### src/rtl/uart_tx_frame.sv
// UART transmitter: one character per ready/valid handshake, internal baud divider,
// configurable data width, optional odd/even parity and one or two stop bits.
module uart_tx_frame #(
    parameter int CLKS_PER_BIT = 868,
    parameter int DATA_BITS    = 8,
    parameter int PARITY       = 0,
    parameter int STOP_BITS    = 1
) (
    input  logic                 clk,
    input  logic                 rst_n,
    input  logic                 tx_valid,
    input  logic [DATA_BITS-1:0] tx_data,
    output logic                 tx_ready,
    output logic                 tx_serial,
    output logic                 tx_busy,
    output logic                 tx_done
);

    // state    | meaning
    // S_IDLE   | line high, ready for a character
    // S_START  | start bit (line low)
    // S_DATA   | data bits, LSB first from the shift register
    // S_PARITY | parity bit of the latched character
    // S_STOP   | STOP_BITS stop periods (line high)

    localparam int BAUD_W = $clog2(CLKS_PER_BIT);
    localparam int BIT_W  = $clog2(DATA_BITS + 1);

    localparam logic [BAUD_W-1:0] BAUD_LAST = BAUD_W'(CLKS_PER_BIT - 1);
    localparam logic [BIT_W-1:0]  DATA_LAST = BIT_W'(DATA_BITS - 1);
    localparam logic [BIT_W-1:0]  STOP_LAST = BIT_W'(STOP_BITS - 1);

    typedef enum logic [2:0] {
        S_IDLE   = 3'd0,
        S_START  = 3'd1,
        S_DATA   = 3'd2,
        S_PARITY = 3'd3,
        S_STOP   = 3'd4
    } state_t;

    state_t               r_state;
    logic [BAUD_W-1:0]    r_baud;
    logic [BIT_W-1:0]     r_bit_cnt;
    logic [DATA_BITS-1:0] r_shift;
    logic                 r_par;
    logic                 r_serial;
    logic                 r_done;
    logic                 w_period_end;

    assign w_period_end = (r_baud == BAUD_LAST);

    always_ff @(posedge clk or negedge rst_n) begin
        if (!rst_n) begin
            r_state   <= S_IDLE;
            r_baud    <= '0;
            r_bit_cnt <= '0;
            r_shift   <= '0;
            r_par     <= 1'b0;
            r_serial  <= 1'b1;
            r_done    <= 1'b0;
        end else begin
            r_done <= 1'b0;
            if (r_state != S_IDLE) begin
                r_baud <= w_period_end ? '0 : r_baud + 1'b1;
            end
            case (r_state)
                S_IDLE: begin
                    r_serial  <= 1'b1;
                    r_baud    <= '0;
                    r_bit_cnt <= '0;
                    if (tx_valid) begin
                        r_shift  <= tx_data;
                        // Same value as computing it from the latched copy later.
                        r_par    <= (PARITY == 1) ? ~(^tx_data) : (^tx_data);
                        r_serial <= 1'b0;
                        r_state  <= S_START;
                    end
                end
                S_START: begin
                    if (w_period_end) begin
                        r_serial  <= r_shift[0];
                        r_bit_cnt <= '0;
                        r_state   <= S_DATA;
                    end
                end
                S_DATA: begin
                    if (w_period_end) begin
                        if (r_bit_cnt == DATA_LAST) begin
                            r_bit_cnt <= '0;
                            if (PARITY != 0) begin
                                r_serial <= r_par;
                                r_state  <= S_PARITY;
                            end else begin
                                r_serial <= 1'b1;
                                r_state  <= S_STOP;
                            end
                        end else begin
                            r_shift   <= r_shift >> 1;
                            r_serial  <= r_shift[1];
                            r_bit_cnt <= r_bit_cnt + 1'b1;
                        end
                    end
                end
                S_PARITY: begin
                    if (w_period_end) begin
                        r_serial  <= 1'b1;
                        r_bit_cnt <= '0;
                        r_state   <= S_STOP;
                    end
                end
                S_STOP: begin
                    if (w_period_end) begin
                        if (r_bit_cnt == STOP_LAST) begin
                            r_bit_cnt <= '0;
                            r_done    <= 1'b1;
                            r_state   <= S_IDLE;
                        end else begin
                            r_bit_cnt <= r_bit_cnt + 1'b1;
                        end
                    end
                end
                default: begin
                    r_serial <= 1'b1;
                    r_state  <= S_IDLE;
                end
            endcase
        end
    end

    assign tx_serial = r_serial;
    assign tx_done   = r_done;
    assign tx_busy   = (r_state != S_IDLE);
    assign tx_ready  = (r_state == S_IDLE);

endmodule

### config.mk
export PLATFORM = asap7
export DESIGN_NAME = uart_tx_frame
export DESIGN_NICKNAME = d
export VERILOG_FILES = /design/src/rtl/uart_tx_frame.sv
export SDC_FILE = /design/constraint.sdc
export NUM_CORES = 1
export LEC_CHECK = 0
export BUFFER_PORTS_ARGS = -buffer_cell BUFx4_ASAP7_75t_R
export CAP_MARGIN = 10
export CORE_MARGIN = 2.5
export CORE_UTILIZATION = 40
export CORNER = TC
export DETAILED_ROUTE_END_ITERATION = 7
export GPL_ROUTABILITY_DRIVEN = 0
export PLACE_DENSITY = 0.58
export SYNTH_ARGS = -nofsm -noshare
export SYNTH_HDL_FRONTEND = slang
export SYNTH_SLANG_ARGS = --single-unit
### constraint.sdc
# times in ps, capacitances in fF
create_clock -name clk -period 430 [get_ports clk]
set_input_delay 86 -clock clk [delete_from_list [all_inputs] [get_ports clk]]
set_output_delay 86 -clock clk [all_outputs]
set_load 1 [all_outputs]
### asap7_excerpts/config.mk
# From asap7/config.mk (excerpt)
# The design's config.mk overrides what is set with ?=.
export DONT_USE_CELLS          = *x1p*_ASAP7* *xp*_ASAP7*
export DONT_USE_CELLS          += SDF* ICG*
export IO_PLACER_H             ?= M4
export IO_PLACER_V             ?= M5
export MIN_ROUTING_LAYER       ?= M2
export MIN_CLK_ROUTING_LAYER   ?= M4
export MAX_ROUTING_LAYER       ?= M7
### asap7_excerpts/tech.lef
# From asap7/lef/asap7_tech_1x_201209.lef (excerpt)
LAYER M1
  TYPE ROUTING ;
  DIRECTION VERTICAL ;
  PITCH 0.036 ;
  WIDTH 0.018 ;
END M1
LAYER M2
  TYPE ROUTING ;
  DIRECTION HORIZONTAL ;
  WIDTH 0.018 ;
  PITCH 0.045 0.036 ;
END M2
LAYER M3
  TYPE ROUTING ;
  DIRECTION VERTICAL ;
  PITCH 0.036 ;
  WIDTH 0.018 ;
END M3
LAYER M4
  TYPE ROUTING ;
  DIRECTION HORIZONTAL ;
  PITCH 0.048 ;
  WIDTH 0.024 ;
END M4
LAYER M5
  TYPE ROUTING ;
  DIRECTION VERTICAL ;
  PITCH 0.048 ;
  WIDTH 0.024 ;
END M5
LAYER M6
  TYPE ROUTING ;
  DIRECTION HORIZONTAL ;
  PITCH 0.064 ;
  WIDTH 0.032 ;
END M6
LAYER M7
  TYPE ROUTING ;
  DIRECTION VERTICAL ;
  PITCH 0.064 ;
  WIDTH 0.032 ;
  TYPE ROUTING ;
  DIRECTION VERTICAL ;
END M7
# From asap7/lef/asap7sc7p5t_28_R_1x_220121a.lef (excerpt)
SITE asap7sc7p5t
  CLASS CORE ;
  SIZE 0.054 BY 0.270 ;
END asap7sc7p5t
### asap7_excerpts/setRC.tcl
# From asap7/setRC.tcl (excerpt)
# Resistance in kohm and capacitance in fF, per um of wire. Final timing uses extracted values instead.
set_layer_rc -layer M2 -resistance 4.62311E-02 -capacitance 1.84542E-01
set_layer_rc -layer M3 -resistance 3.63251E-02 -capacitance 1.53955E-01
set_layer_rc -layer M4 -resistance 2.03083E-02 -capacitance 1.89434E-01
set_layer_rc -layer M5 -resistance 1.93005E-02 -capacitance 1.71593E-01
set_layer_rc -layer M6 -resistance 1.18619E-02 -capacitance 1.76146E-01
set_layer_rc -layer M7 -resistance 1.25311E-02 -capacitance 1.47030E-01
set_wire_rc -signal -resistance 3.23151E-02 -capacitance 1.73323E-01
set_wire_rc -clock -resistance 5.13971E-02 -capacitance 1.44549E-01
### asap7_excerpts/cells.lib
/* An excerpt, not the whole library; the values are those that the flow read. Cells: for some kinds
   of gate, the type with the most total area after synthesis. It also covers part of the worst
   setup path after layout. Some of that path's arcs have their delay table, with only the index
   points near the path's slews and loads. Units and nominal conditions, the same in each file, are
   given once. Other cells, attributes and tables are omitted. */
/* asap7/lib/NLDM/asap7sc7p5t_AO_RVT_TT_nldm_211120.lib.gz */
library (asap7sc7p5t_AO_RVT_TT_nldm_211120) {
  delay_model : table_lookup;
  capacitive_load_unit (1,ff);
  leakage_power_unit : "1pW";
  time_unit : "1ps";
  voltage_unit : "1V";
  nom_temperature : 25;
  nom_voltage : 0.7;
  operating_conditions (PVT_0P7V_25C) {
    process : 1;
    temperature : 25;
    voltage : 0.7;
  }
  cell (AO21x1_ASAP7_75t_R) {
    area : 0.08748;
    leakage_power () {
      value : 121.333;
    }
    pin (Y) {
      direction : output;
      function : "(A1 * A2) + (B)";
    }
    pin (A1) {
      direction : input;
      capacitance : 0.556025;
      rise_capacitance : 0.556025;
      fall_capacitance : 0.547479;
    }
    pin (A2) {
      direction : input;
      capacitance : 0.57002;
      rise_capacitance : 0.57002;
      fall_capacitance : 0.56961;
    }
    pin (B) {
      direction : input;
      capacitance : 0.570737;
      rise_capacitance : 0.56451;
      fall_capacitance : 0.570737;
    }
  }
}
/* asap7/lib/NLDM/asap7sc7p5t_INVBUF_RVT_TT_nldm_220122.lib.gz */
library (asap7sc7p5t_INVBUF_RVT_TT_nldm_211120) {
  lu_table_template (delay_template_7x7_x1) {
    variable_1 : input_net_transition;
    variable_2 : total_output_net_capacitance;
  }
  cell (BUFx4_ASAP7_75t_R) {
    area : 0.10206;
    pin (Y) {
      direction : output;
      function : "A";
      timing () {
        related_pin : "A";
        timing_sense : positive_unate;
        timing_type : combinational;
        cell_fall (delay_template_7x7_x1) {
          index_1 ("20, 40, 80");
          index_2 ("2.88, 5.76, 11.52");
          values ( \
            "31.4725, 35.1102, 41.0524", \
            "38.9116, 42.5448, 48.4766", \
            "50.9699, 54.8296, 60.9802" \
          );
        }
      }
    }
    pin (A) {
      direction : input;
      capacitance : 0.538751;
      rise_capacitance : 0.538751;
      fall_capacitance : 0.538594;
    }
  }
  cell (INVx1_ASAP7_75t_R) {
    area : 0.04374;
    pin (Y) {
      direction : output;
      function : "!A";
      timing () {
        related_pin : "A";
        timing_sense : negative_unate;
        timing_type : combinational;
        cell_fall (delay_template_7x7_x1) {
          index_1 ("20, 40, 80");
          index_2 ("2.88, 5.76");
          values ( \
            "18.4017, 27.697", \
            "24.5832, 35.049", \
            "33.1966, 47.1425" \
          );
        }
      }
    }
    pin (A) {
      direction : input;
      capacitance : 0.619928;
      rise_capacitance : 0.619928;
      fall_capacitance : 0.619647;
    }
  }
}
/* asap7/lib/NLDM/asap7sc7p5t_OA_RVT_TT_nldm_211120.lib.gz */
library (asap7sc7p5t_OA_RVT_TT_nldm_211120) {
  cell (OA21x2_ASAP7_75t_R) {
    area : 0.10206;
    leakage_power () {
      value : 177.822;
    }
    pin (Y) {
      direction : output;
      function : "(A1 * B) + (A2 * B)";
    }
    pin (A1) {
      direction : input;
      capacitance : 0.554684;
      rise_capacitance : 0.547145;
      fall_capacitance : 0.554684;
    }
    pin (A2) {
      direction : input;
      capacitance : 0.584891;
      rise_capacitance : 0.583924;
      fall_capacitance : 0.584891;
    }
    pin (B) {
      direction : input;
      capacitance : 0.572654;
      rise_capacitance : 0.572654;
      fall_capacitance : 0.565111;
    }
  }
}
/* asap7/lib/NLDM/asap7sc7p5t_SEQ_RVT_TT_nldm_220123.lib */
library (asap7sc7p5t_SEQ_RVT_TT_nldm_220123) {
  lu_table_template (delay_template_7x7) {
    variable_1 : input_net_transition;
    variable_2 : total_output_net_capacitance;
  }
  cell (DFFASRHQNx1_ASAP7_75t_R) {
    area : 0.37908;
    leakage_power () {
      value : 288.555;
    }
    pin (QN) {
      direction : output;
      function : "IQN";
      timing () {
        related_pin : "CLK";
        timing_sense : non_unate;
        timing_type : rising_edge;
        cell_rise (delay_template_7x7) {
          index_1 ("40, 80");
          index_2 ("2.88, 5.76, 11.52, 23.04");
          values ( \
            "75.668, 89.7751, 114.05, 160.054", \
            "83.5705, 97.6775, 121.97, 167.944" \
          );
        }
      }
    }
    pin (CLK) {
      direction : input;
      capacitance : 0.462899;
      rise_capacitance : 0.462899;
      fall_capacitance : 0.461096;
    }
    pin (D) {
      direction : input;
      capacitance : 0.561679;
      rise_capacitance : 0.561679;
      fall_capacitance : 0.558755;
    }
    pin (RESETN) {
      direction : input;
      capacitance : 0.73979;
      rise_capacitance : 0.73979;
      fall_capacitance : 0.737324;
    }
    pin (SETN) {
      direction : input;
      capacitance : 1.07945;
      rise_capacitance : 1.07724;
      fall_capacitance : 1.07945;
    }
    ff (IQN,IQNN) {
      clear : "!SETN";
      clocked_on : "CLK";
      next_state : "!D";
      preset : "!RESETN";
    }
  }
}
/* asap7/lib/NLDM/asap7sc7p5t_SIMPLE_RVT_TT_nldm_211120.lib.gz */
library (asap7sc7p5t_SIMPLE_RVT_TT_nldm_211120) {
  lu_table_template (delay_template_7x7_x1) {
    variable_1 : input_net_transition;
    variable_2 : total_output_net_capacitance;
  }
  cell (AND3x1_ASAP7_75t_R) {
    area : 0.08748;
    pin (Y) {
      direction : output;
      function : "(A * B * C)";
      timing () {
        related_pin : "A";
        timing_sense : positive_unate;
        timing_type : combinational;
        cell_rise (delay_template_7x7_x1) {
          index_1 ("40, 80, 160");
          index_2 ("0.72, 1.44, 2.88, 5.76");
          values ( \
            "30.938, 34.7693, 41.3084, 53.1461", \
            "37.527, 41.366, 47.9587, 60.032", \
            "46.8281, 50.8046, 57.4809, 69.4922" \
          );
        }
      }
    }
    pin (A) {
      direction : input;
      capacitance : 0.589755;
      rise_capacitance : 0.589102;
      fall_capacitance : 0.589755;
    }
    pin (B) {
      direction : input;
      capacitance : 0.553015;
      rise_capacitance : 0.553015;
      fall_capacitance : 0.541101;
    }
    pin (C) {
      direction : input;
      capacitance : 0.55229;
      rise_capacitance : 0.55229;
      fall_capacitance : 0.539277;
    }
  }
  cell (NAND2x1_ASAP7_75t_R) {
    area : 0.08748;
    leakage_power () {
      value : 91.2355;
    }
    pin (Y) {
      direction : output;
      function : "(!A) + (!B)";
    }
    pin (A) {
      direction : input;
      capacitance : 0.990183;
      rise_capacitance : 0.990183;
      fall_capacitance : 0.953971;
    }
    pin (B) {
      direction : input;
      capacitance : 0.990331;
      rise_capacitance : 0.988843;
      fall_capacitance : 0.990331;
    }
  }
}
; ---- Use of the excerpt's cells after synthesis
[synth_cells_by_type]
columns = cell_type, n, area_um2
row1 = DFFASRHQNx1, 27, 10.235
row2 = AO21x1, 19, 1.662
row3 = OA21x2, 14, 1.429
row4 = NAND2x1, 14, 1.225
row5 = AND3x1, 12, 1.050
row6 = INVx1, 19, 0.831
row7 = other types (22), 68, 6.853
row8 = all cells, 173, 23.284

; ---- Cell delays on the worst setup path of the routed design
; Extracted parasitics: loads include the wires, and delays are computed at the effective capacitance, not at the whole load.
[layout_path_start]
path_kind = register -> output
launch_clk_at_ps = 53.2
[layout_path_arcs]
columns = cell_type, pins, edges, wire_delay_in_ps, in_slew_ps, load_fF, cell_delay_ps, out_arrival_ps
row1 = DFFASRHQNx1, CLK to QN, rise to rise, 0.0, 50.5, 9.36, 106.0, 159.2
row2 = AND3x1, A to Y, rise to rise, 2.2, 98.3, 2.87, 49.8, 211.2
row3 = INVx1, A to Y, rise to fall, 0.6, 33.0, 4.16, 26.7, 238.4
row4 = BUFx4, A to Y, fall to fall, 0.2, 35.6, 1.26, 35.2, 273.9
[layout_capture]
t_arrival_ps = 274.1
required_ps = 344.0
path_slack_ps = 69.9

==> results_tabular.tex <==
\begin{tabular}{lr}
\hline
Metric & Value \\
\hline
\multicolumn{2}{l}{\textbf{Outcome}} \\
Run status & complete, no violations \\
\multicolumn{2}{l}{\textbf{STA}} \\
Tightest slew margin relative to the limit & 69.3\% \\
Post-Route Hold Slack & 30.4 ps \\
Crit share post-route & 83.7\% \\
Slew at the pin with the worst max-slew slack & 98.3 ps \\
Worst Clk Skew & 7.05 ps \\
Final number of hold-violating endpoints & 0 \\
Final setup viols & 0 \\
RSZ-0062 raised after global routing & no \\
Minimum clock period & 360 ps \\
Max Clk Rate & 2780 MHz \\
Total negative setup slack & 0 ps \\
Number of pins with negative max-slew slack in the final report & 0 \\
\multicolumn{2}{l}{\textbf{Yosys}} \\
Synth Flop Type & DFFASRHQNx1\_ASAP7\_75t\_R \\
Total of warnings raised by yosys & 1 \\
Dominant combinational cell family by area after synthesis & simple AND/OR/NAND/NOR gates \\
Share of synthesized cell area in and, or, nand and nor gates & 26.2\% \\
Library cell with the largest summed area after synthesis & DFFASRHQNx1\_ASAP7\_75t\_R \\
Share of the synthesized area in the top cell type & 44.0\% \\
Portion of the post-synthesis area used by sequential elements & 44.0\% \\
Syn avg cell area & 0.135 µm² \\
Syn Inst Count & 173 \\
Adder and majority cell fraction of the synthesized area & 0\% \\
Count of distinct cell types in the synthesized netlist & 28 \\
Mapped Area & 23.3 µm² \\
Count leader, synth & DFFASRHQNx1\_ASAP7\_75t\_R \\
Most numerous cell types in the synthesized netlist & DFFASRHQNx1\_ASAP7\_75t\_R (27), AO21x1\_ASAP7\_75t\_R (19), INVx1\_ASAP7\_75t\_R (19) \\
Xor-xnor portion of the synthesized cell area & 2.07\% \\
Share of async-settable or async-resettable flops after synthesis & 100\% \\
FF+latch count, synth & 27 \\
Main area contributors after synthesis & DFFASRHQNx1\_ASAP7\_75t\_R (44\%), AO21x1\_ASAP7\_75t\_R (7.1\%), OA21x2\_ASAP7\_75t\_R (6.1\%) \\
Fraction of the mapped netlist area in compound gates & 21.2\% \\
\multicolumn{2}{l}{\textbf{Place}} \\
Sum of net half-perimeters after detailed placement & 333 µm \\
Number of I/O port buffers & 14 \\
Area after detailed placement & 26.9 µm² \\
\multicolumn{2}{l}{\textbf{Clock tree}} \\
Clock transition at the registers of the reported paths & 55 ps \\
Cts bufs inserted & 3 \\
Clock sinks & 27 \\
Clock root buffer & BUFx2\_ASAP7\_75t\_R \\
Clock tree from TritonCTS & done \\
Maximum root-to-sink buffer count & 2 \\
Clock latency of the later-clocked register in the worst-skew pair & 55 ps \\
Hold buffer count at cts & 0 \\
Depth of the CTS H-tree & 1 \\
Postcts setup bufs & 0 \\
Post-cts gate resize count & 0 \\
\multicolumn{2}{l}{\textbf{Final layout}} \\
Final non-filler cell area & 27.2 µm² \\
Layout overhead on the synthesized area & 16.8\% \\
Nets@finish & 222 \\
Layout cell share with drive strength beyond 1 & 27.1\% \\
Final core utilization & 49.3\% \\
Count of inserted antenna diode cells & 0 \\
\multicolumn{2}{l}{\textbf{Global route}} \\
Aggregate global-route resource usage & 3.32\% \\
Number of global-route vias before repair & 1,506 \\
Pin count of the biggest net entering global routing & 28 \\
Overall overflow remaining after global route & 0 \\
Global-route wire length before repair & 709 µm \\
\multicolumn{2}{l}{\textbf{Setup path}} \\
Crit path required time & 344 ps \\
Startpoint of the worst register-to-register path & r\_state[1] \\
Type of destination of the critical path & output port \\
Critical path fanouts, max & 13 \\
Type of element launching the critical path & flop \\
Worst Path Buf+Inv & 2 \\
Max incr delay on CP & 106 ps \\
Cell with the largest stage delay on the worst path & DFFASRHQNx1\_ASAP7\_75t\_R \\
Worst path cell trace & AND3x1 > INVx1 > BUFx4 \\
Arrival time at the worst endpoint & 274 ps \\
Cell family contributing the most delay on the critical path & flip-flops \\
Critical Path Start & r\_state[0] \\
Type of the setup path with the least slack & flop to output port \\
\multicolumn{2}{l}{\textbf{Drt}} \\
Routed len/inst & 1.68 µm \\
Wire length on M2 & 172 µm \\
Max layer used & M5 \\
Residual DRC & 0 \\
Detailed-router iteration count before antenna repair & 2 \\
1st-iter DRT viols & 62 \\
M3 wire len & 216 µm \\
M4 routed WL & 42 µm \\
Routed via count divided by cell count & 6.29 \\
Total number of vias & 1,660 \\
Final routed wirelength across all metal layers & 444 µm \\
Remaining antenna violation count & 0 \\
\multicolumn{2}{l}{\textbf{Pwr}} \\
Static Leak & 19.2 nW \\
Ratio of total power to cell area & 6840 nW/µm² \\
Post-layout total power & 186 µW \\
Worst ir drop on vdd & 1.30 mV \\
\multicolumn{2}{l}{\textbf{Die}} \\
Die Ht & 12.6 µm \\
Core Area & 55.1 µm² \\
Boundary Pins & 15 \\
Die Width & 12.6 µm \\
Starting density of the core & 42.2\% \\
Row cnt & 27 \\
Die footprint & 159 µm² \\
\multicolumn{2}{l}{\textbf{Min path}} \\
Worst hold-check path type & primary input to async pin \\
\multicolumn{2}{l}{\textbf{Flow run}} \\
Reported max-cap violation count & 0 \\
\hline
\end{tabular}
worst register-to-register path, stage by stage (launching register included):
cell,delay [ps]
DFFASRHQNx1_ASAP7_75t_R,103
INVx1_ASAP7_75t_R,40
AND3x1_ASAP7_75t_R,31
BUFx3_ASAP7_75t_R,37
OAI21x1_ASAP7_75t_R,37
NAND2x1_ASAP7_75t_R,45
OA21x2_ASAP7_75t_R,35
power breakdown:
group / internal [mW] / switching [mW] / leakage [nW]
Clock: 0.00906 / 0.0257 / 0.358
Combinational: 0.0334 / 0.0221 / 14.4
Sequential: 0.0784 / 0.0172 / 4.38
Total: 0.121 / 0.0650 / 19.2
sequential cells by signal, summed over array words and instances, names as in the netlist:
register	cells
r_baud	10
r_bit_cnt	4
r_shift	8
r_state	3
tx_done	1
tx_serial	1
through the flow:
step                      instances  worst slack [ps]
final                           264              69.9
after global routing            264              55.0
after CTS                       264              67.0
after detailed placement        260              98.7
after global placement          260               105
after floorplan                 199               140
cell families after synthesis:
family	count (synthesis)
flops	27
simple gates	67
buf+inv	27
xor+xnor	3
compound gates	48
other cells	1
worst paths after layout:
check,cells past startpoint,slack [ps],to
max in group asynchronous,1,350,tx_serial
worst min-delay path,1,30,r_baud[4]
worst max-delay path,3,70,tx_busy
min in group clk,2,53,r_shift[7]
worst min register to register,1,57,r_shift[6]
worst max register to register,6,91,r_shift[4]
final cells by class:
type                       count  area, µm²
fill                         305       27.9
multi-input combinational    118       11.5
sequential                    27       10.2
tap                           54       1.57
timing repair buffer          15       1.52
tie                           27       1.18
inverter                      19      0.831
clock buffer                   3      0.219
clock inverter                 1      0.117
layer usage:
layer | global-route usage (%) | vias to the layer above
M1 | - | 640
M2 | 7.24 | 940
M3 | 6.30 | 70
M4 | 1.57 | 10
M5 | 1.05 | 0
M6 | 0 | 0
M7 | 0 | -
cells in the final DEF (no fill, tap or decap), types with 3 or more instances in the layout:
cell type	instances
OAI21x1_ASAP7_75t_R	7
AO21x1_ASAP7_75t_R	19
INVx1_ASAP7_75t_R	19
OR2x2_ASAP7_75t_R	5
DFFASRHQNx1_ASAP7_75t_R	27
OA21x2_ASAP7_75t_R	14
AND2x2_ASAP7_75t_R	11
NOR2x1_ASAP7_75t_R	5
OR3x1_ASAP7_75t_R	9
BUFx4_ASAP7_75t_R	14
AND3x1_ASAP7_75t_R	12
BUFx2_ASAP7_75t_R	3
OR4x1_ASAP7_75t_R	4
TIEHIx1_ASAP7_75t_R	27
NAND2x1_ASAP7_75t_R	14
(Power assumes the default switching activity.)
